**src/rtl/div_pkg.sv**
```systemverilog
// Shared definitions for the multicycle signed divider: FSM states and sizing.
package div_pkg;

  localparam int DIV_WIDTH = 32;
  localparam int DIV_ITER  = DIV_WIDTH;
  localparam int DIV_CNT_W = $clog2(DIV_ITER + 1);

  typedef enum logic [1:0] {
    IDLE = 2'd0,
    RUN  = 2'd1,
    FIX  = 2'd2
  } div_state_t;

endpackage

```
**src/rtl/div_step.sv**
```systemverilog
// One restoring division step on unsigned magnitudes: shift {rem,quo} left, trial-subtract divisor.
module div_step #(
  parameter int WIDTH = 32
) (
  input  logic [WIDTH-1:0] rem,
  input  logic [WIDTH-1:0] quo,
  input  logic [WIDTH-1:0] divisor,
  output logic [WIDTH-1:0] rem_next,
  output logic [WIDTH-1:0] quo_next
);

  logic [WIDTH:0]   shifted;
  logic [WIDTH-1:0] diff;
  logic             ge;

  // When the subtraction succeeds the true difference is below divisor, so modulo-2^WIDTH is exact.
  always_comb begin
    shifted  = {rem, quo[WIDTH-1]};
    ge       = (shifted >= {1'b0, divisor});
    diff     = shifted[WIDTH-1:0] - divisor;
    rem_next = ge ? diff : shifted[WIDTH-1:0];
    quo_next = {quo[WIDTH-2:0], ge};
  end

endmodule

```
**src/rtl/div.sv**
```systemverilog
// Multicycle signed divider (MIPS DIV): quotient to lo, remainder to hi, one quotient bit per clock.
module div
  import div_pkg::*;
#(
  parameter int WIDTH = DIV_ITER
) (
  input  logic                    clk,
  input  logic                    reset,
  input  logic signed [WIDTH-1:0] x,
  input  logic signed [WIDTH-1:0] y,
  input  logic                    div_control,
  output logic signed [WIDTH-1:0] hi,
  output logic signed [WIDTH-1:0] lo,
  output logic                    operando,
  output logic                    div_done,
  output logic                    div_zero
);

  localparam int CNT_W = $clog2(WIDTH + 1);

  div_state_t       state;
  logic [CNT_W-1:0] count;
  logic [WIDTH-1:0] rem;
  logic [WIDTH-1:0] quo;
  logic [WIDTH-1:0] dvsr;
  logic [WIDTH-1:0] rem_next;
  logic [WIDTH-1:0] quo_next;
  logic             sign_q;
  logic             sign_r;

  // Magnitude as unsigned; the most negative value maps onto itself, which is correct unsigned.
  function automatic logic [WIDTH-1:0] mag(input logic signed [WIDTH-1:0] v);
    return v[WIDTH-1] ? (~v + 1'b1) : v;
  endfunction

  function automatic logic [WIDTH-1:0] apply_sign(input logic [WIDTH-1:0] m, input logic neg);
    return neg ? (~m + 1'b1) : m;
  endfunction

  div_step #(.WIDTH(WIDTH)) u_step (
    .rem      (rem),
    .quo      (quo),
    .divisor  (dvsr),
    .rem_next (rem_next),
    .quo_next (quo_next)
  );

  always_ff @(posedge clk or negedge reset) begin
    if (!reset) begin
      state    <= IDLE;
      count    <= '0;
      rem      <= '0;
      quo      <= '0;
      dvsr     <= '0;
      sign_q   <= 1'b0;
      sign_r   <= 1'b0;
      hi       <= '0;
      lo       <= '0;
      operando <= 1'b0;
      div_done <= 1'b0;
      div_zero <= 1'b0;
    end else begin
      case (state)
        IDLE: begin
          div_done <= 1'b0;
          if (div_control) begin
            operando <= 1'b1;
            div_zero <= (y == '0);
            dvsr     <= mag(y);
            quo      <= mag(x);
            rem      <= '0;
            sign_q   <= x[WIDTH-1] ^ y[WIDTH-1];
            sign_r   <= x[WIDTH-1];
            count    <= CNT_W'(WIDTH);
            state    <= (y == '0) ? FIX : RUN;
          end
        end
        RUN: begin
          rem   <= rem_next;
          quo   <= quo_next;
          count <= count - 1'b1;
          if (count == CNT_W'(1)) state <= FIX;
        end
        FIX: begin
          // A zero divisor leaves the previous result in place.
          if (!div_zero) begin
            lo <= apply_sign(quo, sign_q);
            hi <= apply_sign(rem, sign_r);
          end
          operando <= 1'b0;
          div_done <= 1'b1;
          state    <= IDLE;
        end
        default: state <= IDLE;
      endcase
    end
  end

endmodule

```
**config.mk**
```make
export PLATFORM = ihp-sg13g2
export DESIGN_NAME = div
export DESIGN_NICKNAME = d
export VERILOG_FILES = /design/src/rtl/div_pkg.sv /design/src/rtl/div_step.sv /design/src/rtl/div.sv
export SDC_FILE = /design/constraint.sdc
export NUM_CORES = 1
export LEC_CHECK = 0
export ABC_AREA = 1
export BUFFER_PORTS_ARGS = -buffer_cell sg13g2_buf_2
export CORE_ASPECT_RATIO = 0.8
export CORE_MARGIN = 25
export CORE_UTILIZATION = 64
export CTS_CLUSTER_DIAMETER = 150
export DETAILED_ROUTE_END_ITERATION = 12
export PLACE_DENSITY = 0.95
export SKIP_CTS_REPAIR_TIMING = 1
export SLEW_MARGIN = 40
export SYNTH_ARGS = -nofsm -noshare
export SYNTH_HDL_FRONTEND = slang
export SYNTH_SLANG_ARGS = --single-unit
export TNS_END_PERCENT = 5
```
**constraint.sdc**
```tcl
create_clock -name clk -period 5.5 [get_ports clk]
set_input_delay 0.275 -clock clk [delete_from_list [all_inputs] [get_ports clk]]
set_output_delay 0.275 -clock clk [all_outputs]
set_load 0.1 [all_outputs]
```
==> metrics.md, run 1 <==
| Metric | Value |
|---|---|
| Cell Area, Synth | `roughly 20000 sq um` |
| Die width | `247.2 um` |
| Cell variety after synth | `35` |
| Initial DRC Count | `805` |
| WL final | `43.67 mm` |
| # diodes | `0` |
| Clock Latency Late Sink | `0.38 ns` |
| GR Util Metal2 | `0.2770` |
| Period utilisation layout | `0.6937` |
| Synth warn | `1` |
| Crit. End Element | `register` |
| WL per Instance | `26.89 um` |
| Tap Cells | `0` |
| Initial antenna violation count | `0` |
| Relative slew slack | `0.7678` |
| Routed vias | `around 10000` |
| Post-DR vias/cell | `6.390` |
| Total Routing Usage GR | `0.1118` |
| Final min period | `3.816 ns` |
| Avg Cell Area, Syn | `14.30 sq um` |
| Share of layout cells above drive strength 1 | `0.1872` |
| Largest net degree at the start of global routing | `17` |
| FILL cells | `1249` |
| I/O pin total | `134` |
| RePlAce Congestion | `about 0.53` |
| Drt first pass iters | `5` |
| Largest family of logic cells by synthesized area | `simple AND/OR/NAND/NOR gates` |
| Top_reg_cell synth | `dfrbpq_1` |
| P_leak | `~670 nW` |
| Max cap viols | `0` |
| Most frequent cells in the layout | `nor2_1, dfrbpq_1, nand2_1, a21oi_1, o21ai_1` |
| Placed instance count | `1562` |
| Compound-Gate Fraction of Synth Area | `0.1506` |
| Slew @ Worst Pin | `0.5823 ns` |
| CP peak stage delay | `0.48 ns` |
| Sequential share of the synthesized area | `0.4257` |
| Simple-Gate Fraction of Synth Area | `0.2335` |
| Row Count | `41` |
| Filler-free cell count of the finished design | `1624` |
| Clk sinks | `173` |
| CTS H-Tree Depth | `5` |
| Status | `finished with violations` |
| Gr busiest metal | `Metal2` |
| Global Route Metal3 Usage | `0.1711` |
| Slowest CP cell | `nand3_1` |
| Global route overflow | `0` |
| Residual DRC count | `0` |
| Clock Pin Slew Worst Setup and Hold Paths | `0.03 ns` |
| Final-report max-slew violation count | `0` |
| CTS Buf Count | `49` |
| Most common cell after layout, fill and taps aside | `nor2_1` |
| Longest Clk Path Bufs | `3` |
| Post-synthesis register bit count | `173` |
| Vias in the first global route | `between 10000 and 15000` |
| Crit-path most repeated cell | `nand2_2` |
| Crit-path max FO | `8` |
| Port bufs | `133` |
| First-pass GRT wire length | `68.13 mm` |
| Critical Path AT | `4.07 ns` |
| Mux share of post-synthesis cell area | `0` |
| Antenna-violating nets left | `0` |
| XOR/XNOR share of the synthesized area | `0.1035` |
| Metal4 usage | `0.01298` |
| Clock Skew | `0.007544 ns` |
| Setup violators final | `0` |
| HPWL after DPL | `approximately 32 mm` |
| Failing checks | `fanout limit` |
| Die ar. | `51360 sq um` |
| Layout area overhead | `13.45%` |
| Highest clock rate | `roughly 0.26 GHz` |
| P per Cell Area | `around 200 nW/um^2` |
| RSZ-0062 raised after global routing | `no` |
| Synth Instances | `1392` |
| Final hold vios | `0` |
| Worst Path Required | `5.75 ns` |
| VDD IR-drop max | `6.126 mV` |
| Max-fanout violation count | `1` |
| Starting Density | `0.6544` |
| Hold WC Path Type | `in2reg` |
| Setup TNS | `0 ns` |
| Core area | `30430 sq um` |
| Fin nets | `1680` |
| Startpoint Class | `register` |
| CTS Root Cell | `buf_8` |
| Die outline height | `207.8 um` |
| TritonCTS clock tree | `built` |
| WS Path Type | `reg2reg` |
| Syn nets | `1459` |
[per-stage QoR]
step / power [mW] / util / hold WS [ns] / setup slack [ns] / area, sq um
3_5_place_dp: 3.064 / 0.6906 / 0.2880 / 1.859 / 21010
6_report: 4.402 / 0.7424 / 0.1055 / 1.684 / 22590
4_1_cts: 4.373 / 0.7424 / 0.08440 / 1.754 / 22590
5_1_grt: 4.573 / 0.7424 / 0.07637 / 1.342 / 22590
2_1_floorplan: 2.875 / - / 0.2787 / 2.865 / 19910
3_3_place_gp: 3.010 / 0.6906 / 0.2762 / 2.070 / 21010
[state kept, by name, indices dropped and copies added, names as in the netlist, 2 cells and up]
name / flops
count: 6
dvsr: 32
hi: 32
lo: 32
quo: 32
rem: 32
state: 2
[synth_stat cells (19+ instances only)]
library cell    n  area share
nand3_1        43       0.020
inv_2          24      0.0087
buf_1          41       0.015
nor2_1        220       0.080
nand2_1       158       0.058
buf_8          19       0.023
a21oi_1       156       0.071
nand2_2        30       0.016
xnor2_1       116       0.085
nor2_2         29       0.016
inv_1         106       0.029
o21ai_1       144       0.066
dfrbpq_1      173        0.43
xor2_1         26       0.019
[critical path: cells and delay by family (launching register included)]
family                 cells  cell delay, ns
AND/OR/NAND/NOR           30            2.38
buffers and inverters      4            0.65
AO/OA/AOI/OAI              3            0.37
flip-flops                 1            0.30
[routing by layer]
| layer | routed length (um) | vias to the layer above | part of all wire |
|---|---|---|---|
| Metal5 | 11 | - | 0.00025 |
| Metal4 | 3525 | 2 | 0.081 |
| Metal3 | 18500 | 529 | 0.42 |
| Metal2 | 21630 | 4778 | 0.50 |
| Metal1 | - | 5068 | - |
[area by class of cell]
type	instances	area, sq um	area share
Clock inverter	13	70.76	0.003133
Multi-Input combinational cell	1017	9709	0.4298
Clock buffer	49	1504	0.06659
Sequential cell	173	8475	0.3752
Timing Repair Buffer	235	1947	0.08619
Inverter	137	881.8	0.03904
[kinds of logic after synthesis]
kind of cell           Yosys count
AO/OA/AOI/OAI                  323
XOR/XNOR                       142
flip-flops                     173
AND/OR/NAND/NOR                552
buffers and inverters          202
[final timing paths]
| path | slack, ns | cells after the start | to | startpoint |
|---|---|---|---|---|
| max in group asynchronous | 4.13 | 6 | hi[5] | reset |
| setup reg to reg | 1.68 | 37 | rem[11] | rem[0] |
| hold / removal | 0.11 | 3 | dvsr[0] | y[0] |
| min in group asynchronous | 0.32 | 2 | hi[19] | reset |
| setup / recovery | 1.68 | 37 | rem[11] | rem[0] |
| hold reg to reg | 0.30 | 2 | hi[6] | hi[6] |
[where the power goes]
group          internal [mW]  switching, mW
registers               1.95          0.145
clock network          0.870          0.422
logic                  0.394          0.620
(Power assumes the default switching activity.)
==> run 2, diff against run 1 <==
--- a/config.mk
+++ b/config.mk
@@ -9,10 +9,10 @@
 export BUFFER_PORTS_ARGS = -buffer_cell sg13g2_buf_2
 export CORE_ASPECT_RATIO = 0.8
 export CORE_MARGIN = 25
-export CORE_UTILIZATION = 64
+export CORE_UTILIZATION = 60
 export CTS_CLUSTER_DIAMETER = 150
 export DETAILED_ROUTE_END_ITERATION = 12
-export PLACE_DENSITY = 0.95
+export PLACE_DENSITY = 0.94
 export SKIP_CTS_REPAIR_TIMING = 1
 export SLEW_MARGIN = 40
 export SYNTH_ARGS = -nofsm -noshare
==> constraint.sdc (replaced) <==
create_clock -name clk -period 3.8 [get_ports clk]
set_input_delay 0.19 -clock clk [delete_from_list [all_inputs] [get_ports clk]]
set_output_delay 0.19 -clock clk [all_outputs]
set_load 0.1 [all_outputs]
==> metrics.md, run 2 (synthesis results as in run 1) <==
| Metric | Value |
|---|---|
| Status | `finished with violations` |
| Failing checks | `fanout limit` |
| Global route overflow | `0 (unchanged)` |
| Max-fanout violation count | `1 (unchanged)` |
| Fin nets | `1685 (+0.30%)` |
| WL final | `42.29 mm (-3.1%)` |
| Antenna-violating nets left | `0 (unchanged)` |
| Clock Skew | `0.01040 ns (+0.002856 ns)` |
| RSZ-0062 raised after global routing | `no` |
| Metal4 usage | `0.01286 (-0.0001149)` |
| WL per Instance | `25.96 um (-3.4%)` |
| Largest net degree at the start of global routing | `17 (unchanged)` |
| Die ar. | `54010 sq um (+5.2%)` |
| Starting Density | `0.6176 (-0.03672)` |
| Crit-path max FO | `8 (unchanged)` |
| Share of layout cells above drive strength 1 | `0.1872 (about the same)` |
| Final-report max-slew violation count | `0 (unchanged)` |
| TritonCTS clock tree | `built` |
| Relative slew slack | `0.7961 (+0.02836)` |
| Core area | `32230 sq um (+5.9%)` |
| Crit path buf inv count | `3 (-1)` |
| Routed length on Metal2 | `21.29 mm (-1.6%)` |
| Post-DR vias/cell | `6.346 (-0.69%)` |
| WS Path Type | `reg2reg` |
| Drt first pass iters | `5 (unchanged)` |
| Most common cell after layout, fill and taps aside | `nor2_1` |
| Max cap viols | `0 (unchanged)` |
| WL Metal4 | `3.431 mm (-2.7%)` |
| Global Route Metal3 Usage | `0.1522 (-0.01885)` |
| CTS Root Cell | `buf_8` |
| P per Cell Area | `280.2 nW/um^2 (+44%)` |
| P_leak | `773.1 nW (+15%)` |
| Port bufs | `133 (unchanged)` |
| Setup TNS | `0 ns (unchanged)` |
| Row Count | `42 (+2.4%)` |
| Slowest CP cell | `dfrbpq_1` |
| Routed vias | `10337 (-0.39%)` |
| Gr busiest metal | `Metal2` |
| Residual DRC count | `0 (unchanged)` |
| Post-DP Area | `21030 sq um (+0.10%)` |
| Critical path's top delay family | `simple AND/OR/NAND/NOR gates` |
| Die outline height | `212.9 um (+2.5%)` |
| Clock Latency Late Sink | `0.38 ns (about the same)` |
| CTS H-Tree Depth | `5 (unchanged)` |
| Most frequent cells in the layout | `nor2_1, dfrbpq_1, nand2_1, a21oi_1, o21ai_1` |
| Hold WC Path Type | `in2reg` |
| Die width | `253.7 um (+2.6%)` |
| Post-route cell area | `22640 sq um (+0.25%)` |
| I/O pin total | `134 (unchanged)` |
| RePlAce Congestion | `0.5206 (-2.3%)` |
| Highest clock rate | `0.3000 GHz (+14%)` |
| Setup violators final | `0 (unchanged)` |
| CTS Buf Count | `49 (unchanged)` |
| Crit-path most repeated cell | `nand2_2` |
| Tap Cells | `0 (unchanged)` |
| Period utilisation layout | `0.8772 (+0.1835)` |
| Slew @ Worst Pin | `0.5112 ns (-0.07110 ns)` |
| Initial DRC Count | `799 (-0.75%)` |
| Vias in the first global route | `10102 (-1.9%)` |
| Total Routing Usage GR | `0.1023 (-0.009497)` |
| Metal3 WL | `17.57 mm (-5.0%)` |
| CP peak stage delay | `0.33 ns (-0.15 ns)` |
| First-pass GRT wire length | `66.26 mm (-2.7%)` |
| Worst Path Required | `4.05 ns (-1.70 ns)` |
| VDD IR-drop max | `5.598 mV (-8.6%)` |
| Initial antenna violation count | `0 (unchanged)` |
| HPWL after DPL | `32.02 mm (-0.79%)` |
| # diodes | `0 (unchanged)` |
| Layout area overhead | `13.73%` |
| FILL cells | `1403 (+12%)` |
| Clk sinks | `173 (unchanged)` |
| GR Util Metal2 | `0.2575 (-0.01959)` |
| Startpoint Class | `register` |
| Critical Path AT | `3.59 ns (-0.48 ns)` |
| Final min period | `3.333 ns (-0.4822 ns)` |
| Clock Pin Slew Worst Setup and Hold Paths | `0.03 ns (about the same)` |
| Longest Clk Path Bufs | `3 (unchanged)` |
| Crit. End Element | `register` |
| Final hold vios | `0 (unchanged)` |
[run 2: cell count changes in the layout (fill, tap and decap cells not counted)]
cell	change
buf_2	+1
buf_1	+2
dlygate4sd3_1	+2
[run 2: layer usage]
metal / vias to the layer above / part of all wire
Metal1: 5091 / -
Metal2: 4739 / 0.50
Metal3: 503 / 0.42
Metal4: 4 / 0.081
Metal5: - / 0.00017
[run 2: power by group]
group          total (mW)  internal (mW)  switching (mW)
logic                1.45          0.567           0.881
clock network        1.87           1.26           0.609
registers            3.03           2.82           0.205
total                6.35           4.65            1.69
[run 2: worst paths after layout]
| check | from | to | slack [ns] | cells past startpoint |
|---|---|---|---|---|
| max | rem[0] | rem[0] | 0.47 | 37 |
| min reg2reg | lo[25] | lo[25] | 0.30 | 2 |
| min | div_control | state[0] | 0.03 | 3 |
| min in group asynchronous | reset | lo[22] | 0.05 | 1 |
| max reg2reg | rem[0] | rem[0] | 0.47 | 37 |
| max in group asynchronous | reset | dvsr[13] | 2.64 | 6 |
[run 2: cell type report]
cell class	instances	area (sq um)	area share
Multi-Input combinational cell	1017	9709	0.4288
Sequential cell	173	8475	0.3743
Timing Repair Buffer	240	2003	0.08846
Clock buffer	49	1504	0.06643
Inverter	137	881.8	0.03894
Clock inverter	13	70.76	0.003125
[run 2: metrics by stage]
| stage | utilization | total power, mW | setup WS, ns | instances | hold WS (ns) |
|---|---|---|---|---|---|
| 3_5_place_dp | 0.6525 | 4.426 | 0.4438 | 1565 | 0.2929 |
| 4_1_cts | 0.7014 | 6.314 | 0.3913 | 1627 | -0.003344 |
| 5_1_grt | 0.7025 | 6.605 | 0.1230 | 1629 | 0.003727 |
| 2_1_floorplan | - | 4.162 | 1.165 | 1392 | 0.2787 |
| 3_3_place_gp | 0.6525 | 4.342 | 0.6202 | 1565 | 0.2912 |
| 6_report | 0.7025 | 6.346 | 0.4666 | 1629 | 0.02757 |
[run 2: worst register-to-register path: cells and delay by family (launching register included)]
| kind | cells | stage delay, ns |
|---|---|---|
| buffers and inverters | 3 | 0.45 |
| and+or+nand+nor | 31 | 2.15 |
| DFF | 1 | 0.33 |
| AOI/OAI and AO/OA | 3 | 0.27 |
==> run 3, diff against run 2 <==
--- a/config.mk
+++ b/config.mk
@@ -9,13 +9,14 @@
 export BUFFER_PORTS_ARGS = -buffer_cell sg13g2_buf_2
 export CORE_ASPECT_RATIO = 0.8
 export CORE_MARGIN = 25
-export CORE_UTILIZATION = 60
+export CORE_UTILIZATION = 40
 export CTS_CLUSTER_DIAMETER = 150
 export DETAILED_ROUTE_END_ITERATION = 12
-export PLACE_DENSITY = 0.94
+export PLACE_DENSITY = 0.69
 export SKIP_CTS_REPAIR_TIMING = 1
 export SLEW_MARGIN = 40
 export SYNTH_ARGS = -nofsm -noshare
 export SYNTH_HDL_FRONTEND = slang
+export SYNTH_HIERARCHICAL = 1
 export SYNTH_SLANG_ARGS = --single-unit
 export TNS_END_PERCENT = 5
==> constraint.sdc (replaced) <==
create_clock -name clk -period 3.3 [get_ports clk]
set_input_delay 0.165 -clock clk [delete_from_list [all_inputs] [get_ports clk]]
set_output_delay 0.165 -clock clk [all_outputs]
set_load 0.1 [all_outputs]
==> metrics.md, run 3 <==
| Metric | Value |
|---|---|
| Status | `finished with violations` |
| Failing checks | `fanout limit` |
| CTS Buf Count | `49 (unchanged)` |
| Initial antenna violation count | `0 (unchanged)` |
| Die outline height | `253.7 um (+19%)` |
| Tap Cells | `0 (unchanged)` |
| Die ar. | `77270 sq um (+43%)` |
| Share of the synthesized area in the top cell type | `0.4086 (-0.01710)` |
| Row Count | `53 (+26%)` |
| Share of layout cells above drive strength 1 | `0.1472 (-0.04002)` |
| Highest clock rate | `0.3447 GHz (+15%)` |
| I/O pin total | `134 (unchanged)` |
| VDD IR-drop max | `12.26 mV (+120%)` |
| Critical path's top delay family | `simple AND/OR/NAND/NOR gates` |
| Sequential share of the synthesized area | `0.4086 (-0.01710)` |
| Cell Area, Synth | `20740 sq um (+4.2%)` |
| Drt first pass iters | `5 (unchanged)` |
| Top cells by count, synth | `nand2_1, nor2_1, o21ai_1` |
| Core Util, Final | `0.4609 (-0.2416)` |
| Total Routing Usage GR | `0.07493 (-0.02734)` |
| Crit-path most repeated cell | `nand2_2` |
| Core area | `50870 sq um (+58%)` |
| Max-fanout violation count | `1 (unchanged)` |
| Final-report max-slew violation count | `0 (unchanged)` |
| Longest Clk Path Bufs | `3 (unchanged)` |
| Most frequent cells in the layout | `nand2_1, inv_1, nor2_1, o21ai_1, dfrbpq_1` |
| Top cells by area, synth | `dfrbpq_1, nand2_1, o21ai_1` |
| Post-synthesis register bit count | `173 (unchanged)` |
| Largest net degree at the start of global routing | `17 (unchanged)` |
| Cell variety after synth | `31 (-11%)` |
| Clock Latency Late Sink | `0.38 ns (about the same)` |
| Synth area leader | `dfrbpq_1` |
| Clock Pin Slew Worst Setup and Hold Paths | `0.03 ns (about the same)` |
| Synth warn | `4 (+3)` |
| Count leader, synth | `nand2_1` |
| Clock Skew | `0.007741 ns (-0.002659 ns)` |
| Avg Cell Area, Syn | `13.28 sq um (-7.2%)` |
| Synth Instances | `1562 (+12%)` |
| Hold WC Path Type | `in2reg` |
| Setup violators final | `0 (unchanged)` |
| Layout area overhead | `13.03%` |
| WL final | `44.20 mm (+4.5%)` |
| Most common cell after layout, fill and taps aside | `nand2_1` |
| Slowest CP cell | `dfrbpq_1` |
| Critical Path AT | `3.14 ns (-0.45 ns)` |
| RePlAce Congestion | `0.5170 (-0.69%)` |
| Crit path buf inv count | `2 (-1)` |
| Setup TNS | `0 ns (unchanged)` |
| First-pass GRT wire length | `69.48 mm (+4.9%)` |
| Slew @ Worst Pin | `0.3566 ns (-0.1546 ns)` |
| Crit-path max FO | `8 (unchanged)` |
| CTS Root Cell | `buf_8` |
| P_leak | `1835 nW (+140%)` |
| CTS H-Tree Depth | `5 (unchanged)` |
| P per Cell Area | `315.8 nW/um^2 (+13%)` |
| Fin nets | `1829 (+8.5%)` |
| Vias in the first global route | `10779 (+6.7%)` |
| Port bufs | `133 (unchanged)` |
| TritonCTS clock tree | `built` |
| Initial DRC Count | `524 (-34%)` |
| Startpoint Class | `register` |
| Die width | `304.6 um (+20%)` |
| Period utilisation layout | `0.8792 (+0.001989)` |
| Crit. End Element | `register` |
| Starting Density | `0.4077 (-0.2099)` |
| WL per Instance | `24.93 um (-4.0%)` |
| # diodes | `0 (unchanged)` |
| Clk sinks | `173 (unchanged)` |
| RSZ-0062 raised after global routing | `no` |
| CP peak stage delay | `0.23 ns (-0.10 ns)` |
| Post-DR vias/cell | `5.922 (-6.7%)` |
| Residual DRC count | `0 (unchanged)` |
| Worst Path Required | `3.54 ns (-0.51 ns)` |
| Max cap viols | `0 (unchanged)` |
| Relative slew slack | `0.8578 (+0.06164)` |
| Global route overflow | `0 (unchanged)` |
| Antenna-violating nets left | `0 (unchanged)` |
| Top_reg_cell synth | `dfrbpq_1` |
| Syn nets | `1629 (+12%)` |
| Final min period | `2.901 ns (-0.4320 ns)` |
| WS Path Type | `reg2reg` |
| HPWL after DPL | `35.64 mm (+11%)` |
| Routed vias | `10499 (+1.6%)` |
| Final hold vios | `0 (unchanged)` |
==> run 3: worst reg2reg max path: cells and delay by family (launching register included) <==
| family | cells | stage delay (ns) |
|---|---|---|
| buf+inv | 2 | 0.30 |
| simple gates | 30 | 1.91 |
| xor+xnor | 1 | 0.15 |
| flops | 1 | 0.23 |
| compound gates | 3 | 0.21 |
==> run 3: metal layers <==
| layer | wire length (um) | vias to the layer above | GRT usage |
|---|---|---|---|
| Metal1 | - | 5531 | - |
| Metal2 | 22000 | 4803 | 0.1700 |
| Metal3 | 21320 | 163 | 0.1326 |
| Metal4 | 867 | 2 | 0.0004399 |
| Metal5 | 10 | - | 0 |
==> run 3: kinds of logic after synthesis <==
logic type / share of synthesized area
compound gates: 0.1602
xor+xnor: 0.08538
buf+inv: 0.09211
flops: 0.4086
mux: 0.002712
simple gates: 0.2510
==> run 3: final cells by class <==
| class | instances | area (sq um) |
|---|---|---|
| clock buffers | 49 | 1504 |
| clock inverters | 13 | 70.76 |
| fillers | 3129 | 27420 |
| inverters | 178 | 972.5 |
| multi-input cells | 1110 | 10360 |
| flip-flops and latches | 173 | 8475 |
| repair buffers | 250 | 2067 |
==> run 3: worst paths after layout <==
check	endpoint	cells past startpoint	from	slack (ns)
worst max-delay path	rem[9]	36	rem[1]	0.40
worst min-delay path	dvsr[7]	3	y[7]	0.02
worst max register to register	rem[9]	36	rem[1]	0.40
worst min register to register	lo[30]	2	lo[30]	0.29
max in group asynchronous	rem[19]	5	reset	2.26
min in group asynchronous	lo[14]	2	reset	0.20
==> run 3: where the power goes <==
part | total [mW] | internal, mW | switching (mW)
logic | 1.83 | 0.746 | 1.08
registers | 3.39 | 3.20 | 0.194
clock network | 2.18 | 1.45 | 0.729
total | 7.40 | 5.40 | 2.01
==> run 3: metrics by stage <==
| step | worst slack (ns) | total power, mW | hold slack (ns) | std cells | instance area [sq um] |
|---|---|---|---|---|---|
| 2_1_floorplan | 0.8761 | 4.889 | 0.2620 | 1562 | 20740 |
| 3_3_place_gp | 0.4617 | 5.163 | 0.2868 | 1711 | 21870 |
| 3_5_place_dp | 0.4200 | 5.215 | 0.2870 | 1711 | 21870 |
| 4_1_cts | 0.3909 | 7.398 | 0.009677 | 1773 | 23450 |
| 5_1_grt | 0.1283 | 7.770 | 0.007368 | 1773 | 23450 |
| 6_report | 0.3987 | 7.405 | 0.02183 | 1773 | 23450 |
